**src/rtl/wave_pkg.sv**
```systemverilog
// Shared types for the waveform capture block: FSM states, trigger modes, default width.
// Pure declarations; no logic, no latency.
package wave_pkg;

  localparam int CNT_DEF = 8;

  typedef enum logic [1:0] {
    ST_IDLE    = 2'd0,
    ST_ARMED   = 2'd1,
    ST_CAPTURE = 2'd2,
    ST_READOUT = 2'd3
  } state_e;

  typedef enum logic [1:0] {
    TRIG_IMM     = 2'd0,
    TRIG_RISE    = 2'd1,
    TRIG_FALL    = 2'd2,
    TRIG_IMM_ALT = 2'd3
  } trig_mode_e;

  // prev_ge/cur_ge are the unsigned compares against the threshold
  function automatic logic trig_hit(input trig_mode_e mode, input logic prev_vld,
                                    input logic prev_ge, input logic cur_ge);
    case (mode)
      TRIG_RISE: return prev_vld && !prev_ge && cur_ge;
      TRIG_FALL: return prev_vld && prev_ge && !cur_ge;
      default:   return 1'b1;
    endcase
  endfunction

endpackage

```
**src/rtl/wave_capture_ram.sv**
```systemverilog
// Capture buffer: simple dual-port RAM, one write port, registered read port, no array reset.
// Read data appears one cycle after i_re and holds while i_re is low.
module wave_capture_ram
  import wave_pkg::*;
#(
  parameter int DW = CNT_DEF,
  parameter int AW = CNT_DEF + 1
) (
  input  logic          i_clk,
  input  logic          i_we,
  input  logic [AW-1:0] i_waddr,
  input  logic [DW-1:0] i_wdata,
  input  logic          i_re,
  input  logic [AW-1:0] i_raddr,
  output logic [DW-1:0] o_rdata
);

  logic [DW-1:0] r_mem [2**AW];
  logic [DW-1:0] r_q;

  always_ff @(posedge i_clk) begin
    if (i_we) r_mem[i_waddr] <= i_wdata;
    if (i_re) r_q <= r_mem[i_raddr];
  end

  assign o_rdata = r_q;

endmodule

```
**src/rtl/wave_capture.sv**
```systemverilog
// Triggered waveform capture: arm, wait for trigger, store 2**AW samples, stream them out.
// Readout: first word 1 cycle after entering READOUT, then 1 word/cycle; rd_ready low stalls output.
module wave_capture
  import wave_pkg::*;
#(
  parameter int CNT = CNT_DEF,
  parameter int AW  = CNT + 1
) (
  input  logic           i_clk,
  input  logic           i_rst,
  input  logic           i_arm,
  input  logic           i_abort,
  input  logic [1:0]     i_trig_mode,
  input  logic [CNT-1:0] i_trig_level,
  input  logic           i_in_valid,
  input  logic [CNT-1:0] i_in_data,
  input  logic           i_rd_ready,
  output logic           o_rd_valid,
  output logic [CNT-1:0] o_rd_data,
  output logic           o_rd_last,
  output logic           o_busy,
  output logic           o_done
);

  localparam logic [AW-1:0] LAST_ADDR = {AW{1'b1}};

  state_e         r_state;
  logic [AW-1:0]  r_wr_ptr;
  logic [AW:0]    r_rd_ptr;
  logic [CNT-1:0] r_prev;
  logic           r_prev_vld;
  logic           r_rd_valid;
  logic           r_rd_last;
  logic           r_done;

  logic           w_trig;
  logic           w_we;
  logic [AW-1:0]  w_waddr;
  logic           w_fire;
  logic           w_issue;
  logic [CNT-1:0] w_ram_q;

  assign w_trig  = trig_hit(trig_mode_e'(i_trig_mode), r_prev_vld,
                            r_prev >= i_trig_level, i_in_data >= i_trig_level);
  assign w_we    = i_in_valid && !i_abort &&
                   ((r_state == ST_ARMED && w_trig) || r_state == ST_CAPTURE);
  assign w_waddr = (r_state == ST_ARMED) ? '0 : r_wr_ptr;
  assign w_fire  = r_rd_valid && i_rd_ready;
  // Fetch the next word whenever the output slot is empty or being drained this cycle;
  // r_rd_ptr[AW] marks that every address has already been fetched.
  assign w_issue = (r_state == ST_READOUT) && !r_rd_ptr[AW] && !i_abort &&
                   (!r_rd_valid || i_rd_ready);

  wave_capture_ram #(.DW(CNT), .AW(AW)) u_ram (
    .i_clk   (i_clk),
    .i_we    (w_we),
    .i_waddr (w_waddr),
    .i_wdata (i_in_data),
    .i_re    (w_issue),
    .i_raddr (r_rd_ptr[AW-1:0]),
    .o_rdata (w_ram_q)
  );

  always_ff @(posedge i_clk) begin
    if (i_rst) begin
      r_state    <= ST_IDLE;
      r_wr_ptr   <= '0;
      r_rd_ptr   <= '0;
      r_prev     <= '0;
      r_prev_vld <= 1'b0;
      r_rd_valid <= 1'b0;
      r_rd_last  <= 1'b0;
      r_done     <= 1'b0;
    end else begin
      r_done <= 1'b0;
      if (i_abort) begin
        r_state    <= ST_IDLE;
        r_wr_ptr   <= '0;
        r_rd_ptr   <= '0;
        r_prev_vld <= 1'b0;
        r_rd_valid <= 1'b0;
        r_rd_last  <= 1'b0;
      end else begin
        case (r_state)
          ST_IDLE: begin
            if (i_arm) begin
              r_state    <= ST_ARMED;
              r_prev_vld <= 1'b0;
            end
          end
          ST_ARMED: begin
            if (i_in_valid) begin
              r_prev     <= i_in_data;
              r_prev_vld <= 1'b1;
              if (w_trig) begin
                r_wr_ptr <= AW'(1);
                r_state  <= ST_CAPTURE;
              end
            end
          end
          ST_CAPTURE: begin
            if (i_in_valid) begin
              if (r_wr_ptr == LAST_ADDR) begin
                r_state  <= ST_READOUT;
                r_rd_ptr <= '0;
              end else begin
                r_wr_ptr <= r_wr_ptr + 1'b1;
              end
            end
          end
          ST_READOUT: begin
            if (w_issue) begin
              r_rd_ptr   <= r_rd_ptr + 1'b1;
              r_rd_valid <= 1'b1;
              r_rd_last  <= (r_rd_ptr[AW-1:0] == LAST_ADDR);
            end else if (w_fire) begin
              r_rd_valid <= 1'b0;
              r_rd_last  <= 1'b0;
            end
            if (w_fire && r_rd_last) begin
              r_state  <= ST_IDLE;
              r_wr_ptr <= '0;
              r_done   <= 1'b1;
            end
          end
          default: r_state <= ST_IDLE;
        endcase
      end
    end
  end

  assign o_rd_valid = r_rd_valid;
  assign o_rd_data  = r_rd_valid ? w_ram_q : '0;
  assign o_rd_last  = r_rd_last;
  assign o_busy     = (r_state != ST_IDLE);
  assign o_done     = r_done;

endmodule

```
**config.mk**
```make
export PLATFORM = ihp-sg13g2
export DESIGN_NAME = wave_capture
export DESIGN_NICKNAME = d
export VERILOG_FILES = /design/src/rtl/wave_pkg.sv /design/src/rtl/wave_capture_ram.sv /design/src/rtl/wave_capture.sv
export SDC_FILE = /design/constraint.sdc
export NUM_CORES = 2
export LEC_CHECK = 0
export BUFFER_PORTS_ARGS = -buffer_cell sg13g2_buf_2
export CORE_MARGIN = 20
export CORE_UTILIZATION = 55
export DETAILED_ROUTE_END_ITERATION = 8
export MAX_ROUTING_LAYER = Metal4
export PLACE_DENSITY = 0.74
export SYNTH_ARGS = -nofsm -noshare
export SYNTH_HDL_FRONTEND = slang
export SYNTH_SLANG_ARGS = --single-unit
export TNS_END_PERCENT = 20
```
**constraint.sdc**
```tcl
create_clock -name i_clk -period 4.6 [get_ports i_clk]
set_input_delay 1.15 -clock i_clk [delete_from_list [all_inputs] [get_ports i_clk]]
set_output_delay 1.15 -clock i_clk [all_outputs]
set_load 0.02 [all_outputs]
```
Word level (Yosys, flattened, before mapping):

Memory sizes are Yosys's and may differ from the RTL's. A register that Yosys moved wholly into a read port is not among the register bits.
Cells that the tools add are included.

* $add $sub $neg: 2
* $lt $le $gt $ge: 2
* eq/ne operators: 15
* muxes and demuxes: 29
* bitwise gates (word level): 2
* reduce and logical (&&, ||, !) cells: 33

Operators by type and width (count)
* $mux 9: 6
* $mux 10: 3
* $pmux 9 s3: 1
* $pmux 10 s2: 1
* $eq 9x9->1 const B: 2
* $ge 8x8->1: 2
* $logic_and 1x1->1: 12
* $mux 2: 6
* $reduce_and 6->1: 2
* $add 10x1->10 const B: 1
* $ne 2x2->1 const B: 5
* $add 9x1->9 const B: 1
* $mux 1: 8
* $mux 8: 1
* $pmux 2 s4: 1
* $reduce_bool 2->1: 4
* $eq 2x2->1 const B: 3
* $ne 2x1->1 const B: 3
* $reduce_and 3->1: 2
* $logic_not 1->1: 5
* $eq 2x1->1 const B: 2
* $pmux 1 s2: 2
* $reduce_and 4->1: 1
* $reduce_bool 3->1: 1
* 6 further kinds: 8

* register bits: 33
* RAM bits: 4096
* input bits: 24
* output and inout bits: 12
* logic and storage cells: 92
* memories: 1

Memory list
* u_ram.r_mem: depth 512, width 8, read ports 1, clocked after memory_dff 1, write ports 1, RTL line wave_capture_ram.sv:18 `logic [DW-1:0] r_mem [2**AW];`

Longest topological paths before layout:

* depth after elaboration: 10
* depth in mapped cells: 16
* mapped depth without buffers: 9

By module:

A second synthesis with hierarchy kept.

* cell total of the unflattened synthesis: 13157
* area, all modules: 359631.2 um^2

Modules (own cells, without submodules)
* wave_capture_ram: times used 1, cells an instance 12868, area an instance 355630.6 um^2, seq. area each 201050.0 um^2
* wave_capture: times used 1, cells an instance 289, area an instance 4000.6 um^2, seq. area each 1616.6 um^2

Worst setup path after synthesis:

Ideal clock, no wire load.

* path type: input to register
* from: input i_trig_level[1]
* to: memory u_ram.r_mem[192][0] (netlist name)
* library setup time: 122 ps
* data arrival time: 2648 ps
* data required time: 4478 ps
* setup slack: 1829 ps
* stages: 13
* path buffers: 4
* cell sequence: buf_4 nand2b_1 a221oi_1 nor2b_1 a221oi_1 nor4_2 nor4_2 or3_2 buf_16 buf_16 and3_1 buf_4 mux2_1

* cells in the longest elaborated chain, start to end: 10
* elaborated cells between the ends (all ways): 14
* classes of those cells: 2 x order compare; 3 x mux; 9 x reduce/logical

RTL lines
* start, declared: RTL line wave_capture.sv:14 `input logic [CNT-1:0] i_trig_level,`
* $ge 8x8->1: RTL line wave_capture.sv:44 `r_prev >= i_trig_level, i_in_data >= i_trig_level);`
* $logic_not 1->1: RTL line wave_pkg.sv:25 `TRIG_RISE: return prev_vld && !prev_ge && cur_ge;`
* $logic_and 1x1->1 (2 in series): RTL line wave_pkg.sv:25
* $pmux 1 s2 *: RTL line wave_pkg.sv:24 `case (mode)`
* $logic_and 1x1->1 *: RTL line wave_capture.sv:46 `((r_state == ST_ARMED && w_trig) || r_state == ST_CAPTURE);`
* $logic_or 1x1->1 *: RTL line wave_capture.sv:46
* $logic_and 1x1->1 *: RTL line wave_capture.sv:45 `assign w_we = i_in_valid && !i_abort &&`
* $mux 1 *: RTL line wave_capture_ram.sv:22 `if (i_we) r_mem[i_waddr] <= i_wdata;`
* $mux 1 (implied by the code) *: RTL line wave_capture_ram.sv:22
* end, declared: RTL line wave_capture_ram.sv:18

Mark *: on every way between the ends. The rest lies on a longest branch, timed or not.

==> results.py <==
metrics = {
    "outcome": {
        "status": "finished, violations left",
        "violations": "max-fanout violations",
    },
    "clocking": {
        "htree_levels": 7,
        "cts_hold_buf": 0,
        "cts-buffers-inserted": 715,
        "clk_latency_ns": 0.57,
        "cts.clk_slew.worst_paths_ns": 0.03,
        "clkSinkCount": 4137,
        "cts_resized": 0,
        "cts_tree": "done",
        "cts.path.max_buffers": 5,
        "root_buffer": "buf_16",
        "cts_setup_buffers": 0,
    },
    "setup_path": {
        "worstSetupPathType": "flop to flop",
        "worstSetupStartpoint": "r_rd_ptr[2]",
        "critPathLaunchType": "flop",
        "r2r-end": "u_ram.o_rdata[1]",
        "crit_path_max_fanout": 9,
        "end_kind": "flop",
        "r2r_start": "r_rd_ptr[2]",
        "required_ns": 5.04,
        "rrSetupSlack_ns": 0.36,
        "arrival_ns": 4.69,
        "worstRegToRegCells": 9,
    },
    "floorplan": {
        "initial_core_util": 0.553,
        "die_w_um": 845,
        "num_io_pins": 36,
        "fp-row-count": 212,
        "die_h_um": 845,
        "dieArea_um2": 715000,
        "core-area_um2": 645000,
        "taps": 0,
    },
    "yosys": {
        "ys_ff_latch": 4137,
        "synth_seq_area_share": 0.568,
        "postSynthAreaPerCell_um2": 25.1,
        "ys_top_cells_by_area": "dfrbpq_1 (57%), mux2_1 (21%), mux4_1 (8.8%)",
        "synth_top_area_share": 0.568,
        "ys_top_cells_by_count": "dfrbpq_1 (4137), mux2_1 (4063), mux4_1 (821)",
        "yosys_warnings": 1,
        "ys.flop_type": "dfrbpq_1",
        "synth.distinct_cells": 35,
        "yosysTopAreaCell": "dfrbpq_1",
        "synthesis.instances": 14230,
        "synth.most_common_cell": "dfrbpq_1",
        "synth_area_um2": 357000,
    },
    "hold_path": {
        "hold_start": "u_ram.r_mem[277][6]",
        "hold_path_depth": 2,
        "min_path_type": "flop to flop",
        "hold_end": "u_ram.r_mem[277][6]",
    },
    "power": {
        "leakagePower_nw": 17100,
        "ir_drop_v": 0.00624,
        "powerDensity_nw_per_um2": 202,
    },
    "global_routing": {
        "antenna_found_initial": 25,
        "grt_pass1_vias": 131214,
        "grtUsageTotal": 0.200,
        "gr-usage-metal2": 0.330,
        "grt_remaining_overflow": 0,
        "grt_pass1_wl_um": 1170000,
        "grt_max_degree": 17,
        "top_usage_layer": "Metal2",
        "metal3_usage": 0.253,
        "use_metal4": 0.00597,
    },
    "detailed_routing": {
        "wl_per_cell_um": 43.4,
        "postRouteAntennaNets": 0,
        "drt-initial-drc-count": 8301,
        "dr.pass1.iters": 5,
        "routed_wl_um": 836000,
        "vias": 125790,
        "viasPerCell": 6.53,
        "drcViolationCount": 0,
    },
    "sta": {
        "finalHoldViolCount": 0,
        "finalCriticalPeriod_ns": 4.24,
        "holdWs_ns": 0.277,
        "slew_viol_final": 0,
        "slew_headroom": 0.364,
        "tightest_slew_ns": 1.59,
        "fin_setup_tns_ns": 0,
        "setup_viol": 0,
        "fmax_mhz": 236,
        "skew_ns": 0.0241,
        "rsz0062_at_grt": "false",
        "finalWorstSetupSlack_ns": 0.356,
        "post-route-period-util": 0.923,
        "drv_fanout": 7,
    },
    "cells_and_area": {
        "layout.cells.non_filler": 19256,
        "nets": 19257,
        "drive_above_1_share": 0.0510,
        "area_delta_synth_final_pct": 16.9,
    },
    "placement": {
        "place.gp.congestion": 0.628,
        "dp.cells": 18516,
        "dp_hpwl_um": 630000,
        "io_buffers": 35,
        "dpl_worst_slack_ns": 0.576,
    },
    "run": {
        "drv_cap": 0,
    },
}
## worst max path at each step
stage                                to  slack (ns)
CTS                    u_ram.o_rdata[1]        0.59
global placement    u_ram.r_mem[461][6]        0.52
global route           u_ram.o_rdata[1]        0.42
finish                 u_ram.o_rdata[1]        0.36
detailed placement     u_ram.o_rdata[1]        0.58
floorplan           u_ram.r_mem[192][0]        1.83
## report_power, final
group	switching (mW)	internal [mW]
clock	11.4	22.8
sequential	0.0162	48.8
combinational	0.999	0.187
total	12.4	71.8
## cells in the final DEF (no fill, tap or decap), types with 11 or more instances in the layout
cell | synthesis | final
buf_4 | 328 | 27
a22oi_1 | 179 | 179
antennanp | 0 | 17
mux2_1 | 4063 | 4063
o21ai_1 | 749 | 749
mux4_1 | 821 | 821
nor4_1 | 36 | 36
nor3_1 | 97 | 97
buf_2 | 674 | 152
inv_1 | 40 | 40
nand3_1 | 242 | 242
or2_1 | 27 | 27
a21oi_1 | 145 | 145
nor2_1 | 409 | 409
nor3_2 | 67 | 67
buf_16 | 8 | 721
buf_1 | 655 | 1659
nand2_1 | 571 | 571
nand4_1 | 62 | 62
nor2b_1 | 31 | 31
and2_1 | 55 | 55
a221oi_1 | 198 | 198
a21o_1 | 43 | 43
nand3b_1 | 11 | 11
nand2b_1 | 525 | 525
tiehi | 1 | 4137
dfrbpq_1 | 4137 | 4137
## sequential cells by signal, summed over array words and instances, names as in the netlist
register,count
u_ram.r_mem,4096
r_rd_ptr,10
r_wr_ptr,9
r_prev,8
u_ram.o_rdata,8
r_state,2
o_done,1
o_rd_last,1
o_rd_valid,1
r_prev_vld,1
## critical path, stage by stage (launching register included)
cell,delay (ns)
dfrbpq_1,0.42
buf_1,0.21
buf_1,0.22
nor2b_1,1.25
buf_2,0.45
a221oi_1,0.25
nor4_1,0.52
a21oi_1,0.43
a221oi_1,0.23
mux2_1,0.13
## kinds of logic after synthesis
| kind of cell | share of synthesized area |
|---|---|
| mux | 0.294 |
| flops | 0.568 |
| simple gates | 0.0522 |
| buf+inv | 0.0474 |
| compound gates | 0.0378 |
| xor+xnor | 0.0000407 |
| other cells | 0.0000203 |
## stage by stage
step                total power [mW]   util  area [µm²]
floorplan                       49.9      -      387000
detailed placement              50.3  0.595      384000
finish                          84.3  0.646      417000
CTS                             84.0  0.646      417000
global placement                50.3  0.595      384000
global route                    85.5  0.646      417000
## cell type report
class / count / area (µm²)
Timing Repair Buffer: 1843 / 13900
Fill cell: 28249 / 228000
Inverter: 43 / 240
Clock buffer: 722 / 32700
Clock inverter: 1 / 10.9
Antenna cell: 17 / 92.5
Sequential cell: 4137 / 203000
Tie cell: 4137 / 30000
Multi-Input combinational cell: 8356 / 137000
## layer usage
layer | up-vias | routed length, µm | share of wire
Metal1 | 61503 | - | -
Metal2 | 60721 | 404000 | 0.48
Metal3 | 3566 | 398000 | 0.48
Metal4 | 0 | 34300 | 0.041
Metal5 | - | 0 | 0
Note: power is estimated with default switching activity, not from simulation.
